File: config.mk
export PLATFORM = asap7
export DESIGN_NAME = prbs_seq_ctrl_flat
export DESIGN_NICKNAME = d
export VERILOG_FILES = /design/src/rtl/prbs_seq_ctrl_pkg.sv /design/src/rtl/prbs_seq_ctrl_if.sv /design/src/rtl/prbs_seq_ctrl_byte_checker.sv /design/src/rtl/prbs_seq_ctrl.sv /design/src/flat_wrapper.sv
export SDC_FILE = /design/constraint.sdc
export NUM_CORES = 1
export LEC_CHECK = 0
export BUFFER_PORTS_ARGS = -buffer_cell BUFx2_ASAP7_75t_R
export CORE_MARGIN = 0.75
export CORE_UTILIZATION = 60
export CORNER = BC
export CTS_BUF_LIST = BUFx4_ASAP7_75t_R BUFx8_ASAP7_75t_R
export DETAILED_ROUTE_END_ITERATION = 6
export PLACE_DENSITY = 0.86
export SETUP_SLACK_MARGIN = 15.0
export SYNTH_ARGS = -nofsm -noshare
export SYNTH_HDL_FRONTEND = slang
export SYNTH_SLANG_ARGS = --single-unit
File: constraint.sdc
# times in ps, capacitances in fF
create_clock -name clk -period 435 [get_ports clk]
set_clock_uncertainty 5 [all_clocks]
set_input_delay 87 -clock clk [delete_from_list [all_inputs] [get_ports clk]]
set_output_delay 87 -clock clk [all_outputs]
set_load 5 [all_outputs]
File: src/rtl/prbs_seq_ctrl_pkg.sv
// Shared types and constants for the PRBS sequence controller and its byte checker.
package prbs_pkg;

    localparam int BYTE_W = 8;
    localparam int PAT_W  = 32;
    localparam logic [BYTE_W-1:0] SAT_MAX = 8'hFF;

    typedef enum logic [1:0] {
        ST_IDLE  = 2'd0,
        ST_LOAD  = 2'd1,
        ST_RUN   = 2'd2,
        ST_CHECK = 2'd3
    } state_t;

    function automatic logic [BYTE_W-1:0] sat_inc(input logic [BYTE_W-1:0] v, input logic inc);
        return (inc && (v != SAT_MAX)) ? v + 1'b1 : v;
    endfunction

endpackage

File: src/rtl/prbs_seq_ctrl_if.sv
// Controller <-> PRBS/pattern-detector datapath bus.
interface prbs_seq_ctrl_if;
    import prbs_pkg::*;

    logic              dp_rstn;
    logic [PAT_W-1:0]  dp_in;
    logic [BYTE_W-1:0] dp_n;
    logic [BYTE_W-1:0] dp_out;
    logic              dp_detected;

    // No handshake: dp_out is a byte every cycle while dp_rstn is high; dp_detected is a one-cycle strobe.
    modport master (output dp_rstn, dp_in, dp_n, input dp_out, dp_detected);
    modport slave  (input dp_rstn, dp_in, dp_n, output dp_out, dp_detected);

endinterface

File: src/rtl/prbs_seq_ctrl_byte_checker.sv
// Walks the seed pattern MSB-byte first and flags bytes that differ from the datapath stream.
module prbs_byte_checker
    import prbs_pkg::*;
(
    input  logic              clk,
    input  logic              rst_n,
    input  logic              clear,
    input  logic              en,
    input  logic [PAT_W-1:0]  pattern,
    input  logic [BYTE_W-1:0] data,
    output logic              mismatch,
    output logic              wrap
);

    logic [1:0]        idx;
    logic [BYTE_W-1:0] exp_byte;

    // idx counts 3..0 and wraps naturally through the 2-bit width.
    always_ff @(posedge clk or negedge rst_n) begin
        if (!rst_n) begin
            idx <= 2'd3;
        end else if (clear) begin
            idx <= 2'd3;
        end else if (en) begin
            idx <= idx - 2'd1;
        end
    end

    assign exp_byte = pattern[{idx, 3'b111} -: BYTE_W];
    assign mismatch = en && (data != exp_byte);
    assign wrap     = en && (idx == 2'd0);

endmodule

File: src/rtl/prbs_seq_ctrl.sv
// Test-run sequencer: loads the datapath, checks its byte stream and detections, reports pass/fail.
module prbs_seq_ctrl
    import prbs_pkg::*;
#(
    parameter int TO_W = 16
) (
    input  logic              clk,
    input  logic              rst_n,
    input  logic              start,
    input  logic              abort,
    input  logic [PAT_W-1:0]  cfg_pattern,
    input  logic [BYTE_W-1:0] cfg_n,
    input  logic [TO_W-1:0]   cfg_timeout,
    prbs_seq_ctrl_if.master   dp,
    output logic              busy,
    output logic              done,
    output logic              pass,
    output logic [BYTE_W-1:0] det_count,
    output logic [BYTE_W-1:0] err_count,
    output state_t            state_dbg
);

    state_t            state;
    logic [PAT_W-1:0]  shadow_pattern;
    logic [BYTE_W-1:0] shadow_n;
    logic [TO_W-1:0]   shadow_timeout;
    logic [BYTE_W-1:0] grp_cnt;
    logic [TO_W-1:0]   to_cnt;
    logic              timed_out;
    logic              dp_rstn_q;
    logic              mismatch;
    logic              wrap;
    logic [TO_W-1:0]   to_next;
    logic [BYTE_W-1:0] grp_next;
    logic [BYTE_W-1:0] det_next;

    prbs_byte_checker u_checker (
        .clk      (clk),
        .rst_n    (rst_n),
        .clear    (state != ST_RUN),
        .en       (state == ST_RUN),
        .pattern  (shadow_pattern),
        .data     (dp.dp_out),
        .mismatch (mismatch),
        .wrap     (wrap)
    );

    assign dp.dp_rstn = dp_rstn_q;
    assign dp.dp_in   = shadow_pattern;
    assign dp.dp_n    = shadow_n;
    assign state_dbg  = state;
    assign to_next    = to_cnt + 1'b1;
    assign grp_next   = grp_cnt + 1'b1;
    assign det_next   = sat_inc(det_count, dp.dp_detected);

    always_ff @(posedge clk or negedge rst_n) begin
        if (!rst_n) begin
            state          <= ST_IDLE;
            shadow_pattern <= '0;
            shadow_n       <= '0;
            shadow_timeout <= '0;
            grp_cnt        <= '0;
            to_cnt         <= '0;
            timed_out      <= 1'b0;
            dp_rstn_q      <= 1'b0;
            busy           <= 1'b0;
            done           <= 1'b0;
            pass           <= 1'b0;
            det_count      <= '0;
            err_count      <= '0;
        end else begin
            done <= 1'b0;
            if (abort && (state != ST_IDLE)) begin
                state     <= ST_IDLE;
                dp_rstn_q <= 1'b0;
                busy      <= 1'b0;
                done      <= 1'b1;
                pass      <= 1'b0;
            end else begin
                case (state)
                    ST_IDLE: begin
                        if (start) begin
                            pass      <= 1'b0;
                            det_count <= '0;
                            err_count <= '0;
                            if (cfg_n == '0) begin
                                done <= 1'b1;
                            end else begin
                                shadow_pattern <= cfg_pattern;
                                shadow_n       <= cfg_n;
                                shadow_timeout <= cfg_timeout;
                                grp_cnt        <= '0;
                                to_cnt         <= '0;
                                timed_out      <= 1'b0;
                                busy           <= 1'b1;
                                state          <= ST_LOAD;
                            end
                        end
                    end
                    ST_LOAD: begin
                        dp_rstn_q <= 1'b1;
                        state     <= ST_RUN;
                    end
                    ST_RUN: begin
                        err_count <= sat_inc(err_count, mismatch);
                        det_count <= det_next;
                        to_cnt    <= to_next;
                        if (wrap) grp_cnt <= grp_next;
                        // Timeout is tested first so it wins over a same-cycle final group.
                        if (to_next == shadow_timeout) begin
                            timed_out <= 1'b1;
                            dp_rstn_q <= 1'b0;
                            state     <= ST_CHECK;
                        end else if (wrap && (grp_next == shadow_n)) begin
                            dp_rstn_q <= 1'b0;
                            state     <= ST_CHECK;
                        end
                    end
                    ST_CHECK: begin
                        det_count <= det_next;
                        pass      <= (det_next == shadow_n) && (err_count == '0) && !timed_out;
                        done      <= 1'b1;
                        busy      <= 1'b0;
                        state     <= ST_IDLE;
                    end
                    default: state <= ST_IDLE;
                endcase
            end
        end
    end

endmodule

File: src/flat_wrapper.sv
// flat-port wrapper written by rule: the top's interface ports become plain ports
module prbs_seq_ctrl_flat import prbs_pkg::*;
#(
    parameter int TO_W = 16
)
  (clk, rst_n, start, abort, cfg_pattern, cfg_n, cfg_timeout, busy, done, pass, det_count, err_count, state_dbg, dp_dp_rstn, dp_dp_in, dp_dp_n, dp_dp_out, dp_dp_detected);
  prbs_seq_ctrl_if dp_i ();
  input  logic clk;
  input  logic rst_n;
  input  logic start;
  input  logic abort;
  input  logic [PAT_W-1:0] cfg_pattern;
  input  logic [BYTE_W-1:0] cfg_n;
  input  logic [TO_W-1:0] cfg_timeout;
  output logic busy;
  output logic done;
  output logic pass;
  output logic [BYTE_W-1:0] det_count;
  output logic [BYTE_W-1:0] err_count;
  output state_t state_dbg;
  output wire logic [$bits(dp_i.dp_rstn)-1:0] dp_dp_rstn;
  output wire logic [$bits(dp_i.dp_in)-1:0] dp_dp_in;
  output wire logic [$bits(dp_i.dp_n)-1:0] dp_dp_n;
  input wire logic [$bits(dp_i.dp_out)-1:0] dp_dp_out;
  input wire logic [$bits(dp_i.dp_detected)-1:0] dp_dp_detected;
  assign dp_dp_rstn = dp_i.dp_rstn;
  assign dp_dp_in = dp_i.dp_in;
  assign dp_dp_n = dp_i.dp_n;
  assign dp_i.dp_out = dp_dp_out;
  assign dp_i.dp_detected = dp_dp_detected;
  prbs_seq_ctrl #(.TO_W(TO_W)) u_core (.clk(clk), .rst_n(rst_n), .start(start), .abort(abort), .cfg_pattern(cfg_pattern), .cfg_n(cfg_n), .cfg_timeout(cfg_timeout), .dp(dp_i), .busy(busy), .done(done), .pass(pass), .det_count(det_count), .err_count(err_count), .state_dbg(state_dbg));
endmodule
---- After elaboration in Yosys (flattened, before gate mapping) ----
Index checks and enable logic that the tools add are counted.
cells by class
  add/subtract/negate cells ............... 5
  equal/unequal tests ..................... 18
  shift-type cells ........................ 1
  mux-type cells .......................... 39
  bitwise operators ....................... 2
  reduce and logical (&&, ||, !) cells .... 30
operators by type and width
  operator                 count
  $mux W8                  6
  $pmux W8 S2              3
  $shiftx A39 B6 Y8        1
  $mux W16                 2
  $pmux W16 S2             1
  $add A8 B1 Y8 const B    3
  $add A16 B1 Y16 const B  1
  $eq A16 B16 Y1           1
  $eq A8 B8 Y1             2
  $logic_not A8 Y1         2
  $ne A8 B8 Y1 const B     2
  $mux W1                  14
  $mux W2                  7
  $reduce_and A4 Y1        3
  $pmux W1 S2              5
  $reduce_and A5 Y1        2
  $reduce_and A3 Y1        3
  $logic_and A1 B1 Y1      8
  $ne A8 B8 Y1             1
  $pmux W2 S4              1
  $reduce_bool A2 Y1       4
  $ne A2 B1 Y1 const B     3
  $ne A2 B2 Y1 const B     3
  $ne A3 B2 Y1 const B     2
  other kinds (10)         15
storage, ports and cells
  register bits ........................... 105
  bits of input ports ..................... 69
  output and inout port bits .............. 62
  logic and storage cells ................. 109

---- Longest topological paths before layout ----
Gate-level depths: netlist of the first run.
  depth in word-level cells ............... 8
  depth in mapped cells ................... 10
  mapped depth without buffers ............ 8

---- By module ----
From an unflattened synthesis of the first run, not the netlist that was laid out.
unflattened totals
  cells, all modules ...................... 700
  area total of the unflattened synthesis .. 93.983 µm²
by module, submodules not included
  module             instances  cells each  area each (µm²)  seq. area each (µm²)
  prbs_seq_ctrl      1          618         85.628           39.045
  prbs_byte_checker  1          82          8.354            0.758

---- Worst setup path before layout of the first run ----
Ideal clock, no wire load.
  kind .................................... register -> register
  start ................................... register u_core.to_cnt[0]
  end ..................................... register u_core.timed_out
  library setup time ...................... 14.9 ps
  data arrival time ....................... 266.1 ps
  data required time ...................... 415.1 ps
  slack ................................... 149.0 ps
  stages on the path, launching flop included .. 9
  buffers on the path ..................... 0
  clock period less this slack ............ 286.0 ps
  cell sequence ........................... DFFASRHQNx1 -> OR5x1 -> OR4x2 -> OR2x2 -> OR4x1 -> OA211x2 -> OR5x1 -> OA21x2 -> NOR2x1
between the ends
  longest elaborated chain between the ends .. 4
ends and longest elaborated chain
  element                      RTL line              source
  start: declaration           prbs_seq_ctrl.sv:28   logic [TO_W-1:0] to_cnt;
  start signal: assignment     prbs_seq_ctrl.sv:107  to_cnt <= to_next;
  $add A16 B1 Y16              prbs_seq_ctrl.sv:52   assign to_next = to_cnt + 1'b1;
  $eq A16 B16 Y1               prbs_seq_ctrl.sv:110  if (to_next == shadow_timeout) begin
  $ne A2 B1 Y1 (no line)       n/a
  $reduce_and A5 Y1 (no line)  n/a
  end signal: assignment       prbs_seq_ctrl.sv:64   timed_out <= 1'b0;
  end signal: assignment       prbs_seq_ctrl.sv:94   timed_out <= 1'b0;
  end signal: assignment       prbs_seq_ctrl.sv:111  timed_out <= 1'b1;
  end: declaration             prbs_seq_ctrl.sv:29   logic timed_out;
No other way between the ends.
A chain may end at the register's enable or synchronous reset.

---- Worst setup path after layout of the first run ----
Ends and elaborated chain as after synthesis.

==> impl_metrics.csv, run 1 <==
group,metric,value,unit
clock_network,cts_made_buffers,9,
critical_path,crit_path_max_fanout,12,
placement,dpl.hpwl,1.47,mm
timing,finalWorstSetupSlack,98.7,ps
layout,drive_gt1_share,30.2,%
global_routing,grt_max_degree,57,
layout,fin_nets,990,
clock_network,cts_setup_buffers,0,
clock_network,cts_resized,0,
timing,rsz0062_at_grt,"no",
timing,finalSetupTns,0,ps
layout,syn2layout_area_growth,16.9,%
timing,drv_slew,0,
pwr,p_leak,55.7,nW
placement,port_buffers,130,
pwr,vdd_drop_max,4830,uV
route,vias_per_cell,7.20,
timing,fmax,2970,MHz
layout,n_antenna_cell,0,
global_routing,grt_overflow,0,
synthesis,async_flop_share,100,%
floorplanning,dieArea,198,sq um
critical_path,cp_data_required_time,467,ps
route,wl_per_cell,1.93,um
synthesis,synth_area,94.8,sq um
floorplanning,dieHeight,14.1,um
global_routing,groute.usage.overall,12.5,%
critical_path,crit_path_start,"u_core.to_cnt[0]",
critical_path,crit_arrival,368,ps
critical_path,crit_type,"flop to flop",
timing,hold_viol_final,0,
synthesis,synth_ff_type,"DFFASRHQNx1",
run,cap_viol_max_count,0,
synthesis,postSynthCellCount,711,
outcome,status,"completed",
route,ant_nets,0,
clock_network,cts.sinks,105,
floorplanning,start_util,60.9,%
clock_network,cts_tree,"built",
clock_network,cts.clk_slew.worst_paths,22,ps
route,first_iter_violations,189,
clock_network,h-tree-depth,3,
clock_network,cts_root_buf,"BUFx4",
critical_path,rr_worst_depth,8,
route,vias,7331,
floorplanning,ios,131,
timing,tightest_slew,138,ps
global_routing,grt_pass1_wl,3.17,mm
synthesis,synth_warnings,1,
placement,place_ws,106,ps
synthesis,ys_ff_latch,105,
route,drcViolationCount,0,
placement,gp_congestion,0.584,
floorplanning,core_area,156,sq um
synthesis,yosysSeqAreaShare,42.0,%
pwr,p_per_area,17000,nW/um^2
global_routing,grt_pass1_vias,6793,
route,wl,1.96,mm
timing,setup_viol,0,
critical_path,reg2reg_from,"u_core.to_cnt[0]",
synthesis,syn_avg_cell_area,0.133,sq um
layout,final_core_util,71.2,%
floorplanning,rows,46,
timing,relSlewSlack,56.8,%
route,firstDrtPassIters,4,
timing,final.min_clock_period,336,ps
synthesis,ys_types,33,
floorplanning,die_width,14.1,um
worst_hold_path,min_path_type,"primary input to asynchronous set/reset pin",
clock_network,ctsHoldBuffers,0,
critical_path,cp-end-kind,"flop",
timing,post-route-period-util,77.3,%
clock_network,clock_path_buffers,2,
clock_network,clkLatencyLatePin,52,ps
critical_path,startpoint_type,"flop",
[cell usage after synthesis (5+ instances only)]
cell         number  area, sq um
NAND2x1          24         2.10
XNOR2x2          25         4.01
INVx1            93         4.07
OR4x1            20         2.04
AND2x2           24         2.10
OR2x2            14         1.22
BUFx2            41         2.99
NOR2x1           28         2.45
AND4x1            8        0.816
DFFASRHQNx1     105         39.8
XOR2x2           16         2.57
NOR3x1            9         1.44
OR5x1             7        0.816
OAI21x1          23         2.68
OA211x2          10         1.17
OR3x1            29         2.54
AOI21x1           5        0.583
AND3x1           69         6.04
OA21x2           34         3.47
AO21x1          109         9.54
[report_power, final]
| group | internal, mW | switching, mW |
|---|---|---|
| clock network | 0.0854 | 0.121 |
| registers | 0.493 | 0.149 |
| logic | 0.496 | 0.533 |
| total | 1.07 | 0.804 |
[critical path: stages, from the launching register on]
cell	delay, ps
DFFASRHQNx1	61
OR5x1	65
OR4x2	51
OR2x2	26
OR4x1	26
OA211x2	27
OR5x1	33
OA21x2	20
NOR2x1	7
[state kept, by name, indices dropped and copies added, names as in the netlist]
| register | count |
|---|---|
| u_core.u_checker.idx | 2 |
| u_core.pass | 1 |
| u_core.state_dbg | 2 |
| u_core.shadow_timeout | 16 |
| u_core.busy | 1 |
| u_core.det_count | 8 |
| u_core.dp.dp_in | 32 |
| u_core.grp_cnt | 8 |
| u_core.to_cnt | 16 |
| u_core.dp.dp_rstn | 1 |
| u_core.done | 1 |
| u_core.dp.dp_n | 8 |
| u_core.timed_out | 1 |
| u_core.err_count | 8 |
[per-stage QoR]
step / area, sq um / instances / hold slack, ps / total power, mW
floorplan: 99.3 / 815 / 36.1 / 1.49
global placement: 109 / 1002 / 40.1 / 1.66
detailed placement: 109 / 1002 / 40.1 / 1.67
CTS: 111 / 1018 / 40.4 / 1.87
global route: 111 / 1018 / 39.6 / 1.94
finish: 111 / 1018 / 39.3 / 1.88
[per-layer routing]
layer  global-route usage [%]  vias up  wire [um]
M1                          -     2718          -
M5                       3.72        0         72
M4                       3.70       85        258
M3                       25.3      596        971
M7                          0        -          0
M2                       28.7     3932        658
M6                          0        0          0
[kinds of logic (layout without fill, tap and decap cells)]
kind of cell             count (synthesis)  count (layout)  synth area share, %
adder cells (fa/ha/maj)                  1               1                0.138
AND/OR/NAND/NOR                        236             236                 23.3
flip-flops                             105             105                 42.0
AO/OA/AOI/OAI                          191             191                 19.8
XOR/XNOR                                42              42                 7.12
other                                    1             105               0.0462
buffers and inverters                  135             246                 7.54
[final cells by class]
cell class,count,area [sq um]
multi-input cells,470,47.8
well taps,92,2.68
inverters,93,4.07
repair buffers,137,10.1
fillers,829,44.8
clock inverters,4,0.306
tie cells,105,4.59
clock buffers,12,1.44
flip-flops and latches,105,39.8
[cells in the final DEF (no fill, tap or decap), types with 5 or more instances in the layout]
master       count
AND3x1          69
BUFx3            7
BUFx2          130
DFFASRHQNx1    105
OA211x2         10
AO21x1         109
OAI21x1         23
OR2x2           14
NOR2x1          28
INVx1           93
OA21x2          34
NAND2x1         24
TIEHIx1        105
NOR3x1           9
BUFx4            9
AND2x2          24
OR3x1           29
AND4x1           8
XNOR2x2         25
OR5x1            7
XOR2x2          16
AOI21x1          5
OR4x1           20
[worst paths after layout]
path	slack, ps	end
max	99	u_core.timed_out
min	39	u_core.shadow_timeout[8]
max reg2reg	99	u_core.timed_out
min reg2reg	41	u_core.err_count[7]
max in group asynchronous	288	u_core.dp.dp_in[25]
min in group clk	41	u_core.err_count[7]
Power figures use the tool's default switching activity.
==> run 2, diff against run 1 <==
--- a/config.mk
+++ b/config.mk
@@ -7,11 +7,11 @@
 export LEC_CHECK = 0
 export BUFFER_PORTS_ARGS = -buffer_cell BUFx2_ASAP7_75t_R
 export CORE_MARGIN = 0.75
-export CORE_UTILIZATION = 60
+export CORE_UTILIZATION = 58
 export CORNER = BC
 export CTS_BUF_LIST = BUFx4_ASAP7_75t_R BUFx8_ASAP7_75t_R
 export DETAILED_ROUTE_END_ITERATION = 6
-export PLACE_DENSITY = 0.86
+export PLACE_DENSITY = 0.83
 export SETUP_SLACK_MARGIN = 15.0
 export SYNTH_ARGS = -nofsm -noshare
 export SYNTH_HDL_FRONTEND = slang
==> constraint.sdc (replaced) <==
# times in ps, capacitances in fF
create_clock -name clk -period 330 [get_ports clk]
set_clock_uncertainty 5 [all_clocks]
set_input_delay 66 -clock clk [delete_from_list [all_inputs] [get_ports clk]]
set_output_delay 66 -clock clk [all_outputs]
set_load 5 [all_outputs]
==> run 2 against run 1 <==
Against the previous run: die area rose by 3.1%; total power up 33%; first-iteration DRC count grew 0.53%; via count shrank 0.12%; register-to-register slack worse by 74 ps; largest cell class unchanged; largest power group unchanged.
==> impl_metrics.csv, run 2 (synthesis gave the netlist of run 1 again) <==
group,metric,value,unit
route,vias,7322,
critical_path,crit_path_max_fanout,20,
clock_network,h-tree-depth,3,
pwr,p_per_area,22300,nW/um^2
floorplanning,dieHeight,14.3,um
route,m4_wirelength,248,um
clock_network,cts_resized,0,
floorplanning,rows,47,
run,cap_viol_max_count,0,
clock_network,cts_made_buffers,9,
timing,setup_viol,0,
global_routing,grt_pass1_vias,6844,
clock_network,cts_tree,"built",
route,firstDrtPassIters,4,
pwr,p_leak,57.1,nW
floorplanning,die_width,14.3,um
clock_network,clkLatencyLatePin,50,ps
clock_network,ctsHoldBuffers,0,
global_routing,groute.usage.overall,12.3,%
layout,layout_commonest_cell,"BUFx2",
clock_network,cts.sinks,105,
route,drcViolationCount,0,
route,vias_per_cell,7.10,
critical_path,crit_arrival,337,ps
placement,port_buffers,130,
outcome,status,"completed",
placement,dpl-instance-area,110,sq um
timing,relSlewSlack,69.3,%
global_routing,grt_max_degree,50,
critical_path,r2r_setup_slack,25,ps
route,first_iter_violations,190,
critical_path,cp-end-kind,"flop",
timing,rsz0062_at_grt,"no",
worst_hold_path,min_path_type,"primary input to flop",
layout,largest_reg_flops,32,
floorplanning,ios,131,
pwr,vdd_drop_max,4880,uV
critical_path,crit_type,"flop to flop",
route,wl_m2,697,um
route,wl_m3,994,um
placement,gp_congestion,0.564,
timing,tightest_slew,98.3,ps
layout,fin_area,112,sq um
timing,hold_ws,20.7,ps
timing,finalSetupTns,0,ps
layout,syn2layout_area_growth,18.0,%
placement,dpl.hpwl,1.51,mm
floorplanning,dieArea,204,sq um
floorplanning,core_area,162,sq um
timing,fmax,3280,MHz
critical_path,cp_data_required_time,362,ps
route,ant_nets,0,
timing,post-route-period-util,92.5,%
route,routed.top_layer,"M5",
layout,layout.cells.non_filler,1031,
clock_network,cts_root_buf,"BUFx4",
critical_path,startpoint_type,"flop",
layout,n_antenna_cell,0,
global_routing,grt_pass1_wl,3.26,mm
timing,hold_viol_final,0,
global_routing,grt_overflow,0,
layout,drive_gt1_share,31.1,%
clock_network,cts.clk_slew.worst_paths,22,ps
layout,fin_nets,1002,
clock_network,cts_setup_buffers,0,
timing,drv_slew,0,
timing,final.min_clock_period,305,ps
clock_network,clock_path_buffers,2,
floorplanning,start_util,58.6,%
placement,dp.cells,1016,
route,wl_per_cell,1.96,um
layout,final_cell_mix,"BUFx2, AO21x1, DFFASRHQNx1, TIEHIx1, INVx1",
route,wl,2.02,mm
## run 2: cell count changes in the layout (fill, tap and decap cells not counted)
cell / previous run / this run
BUFx3: 7 / 18
BUFx4: 9 / 10
BUFx6f: 0 / 1
INVx2: 2 / 1
INVx5: 1 / 0
## run 2: cell type report
| class | count | area, sq um |
|---|---|---|
| clock buffers | 13 | 1.55 |
| tie cells | 105 | 4.59 |
| fillers | 921 | 49.8 |
| flip-flops and latches | 105 | 39.8 |
| multi-input cells | 470 | 47.8 |
| well taps | 94 | 2.74 |
| clock inverters | 2 | 0.146 |
| inverters | 93 | 4.07 |
| repair buffers | 149 | 11.2 |
## run 2: per-stage QoR
| stage | utilization, % | total power [mW] | setup slack [ps] |
|---|---|---|---|
| finish | 69.2 | 2.49 | 24.8 |
| global placement | 68.1 | 2.22 | 36.5 |
| global route | 69.2 | 2.57 | 18.3 |
| floorplan | - | 1.97 | 44.0 |
| CTS | 69.2 | 2.49 | 26.6 |
| detailed placement | 68.1 | 2.23 | 31.9 |
## run 2: layer usage
metal  vias to the layer above  GRT usage (%)
M4                          99           3.44
M7                           -              0
M5                           0           3.89
M2                        3914           28.0
M6                           0              0
M3                         569           24.7
M1                        2740              -
## run 2: final timing paths
path	start	to	cells after the start
max	u_core.u_checker.idx[1]	u_core.err_count[1]	9
min	cfg_timeout[7]	u_core.shadow_timeout[7]	2
max reg2reg	u_core.u_checker.idx[1]	u_core.err_count[1]	9
min reg2reg	u_core.err_count[7]	u_core.err_count[7]	1
max in group asynchronous	rst_n	u_core.u_checker.idx[1]	2
min in group asynchronous	rst_n	u_core.to_cnt[4]	1
## run 2: worst max-delay path: stages (launching register included)
cell and delay, ps:
DFFASRHQNx1 60, BUFx3 34, AND2x2 23, AO21x1 20
AND3x1 15, OR4x1 25, OR4x1 31, OR3x1 24
NAND2x1 24, AO221x1 28
## run 2: where the power goes
| part | internal [mW] | switching (mW) | total, mW | leakage, nW |
|---|---|---|---|---|
| combinational | 0.667 | 0.735 | 1.40 | 44.2 |
| clock | 0.116 | 0.156 | 0.272 | 1.32 |
| sequential | 0.649 | 0.170 | 0.820 | 11.5 |
| total | 1.43 | 1.06 | 2.49 | 57.1 |
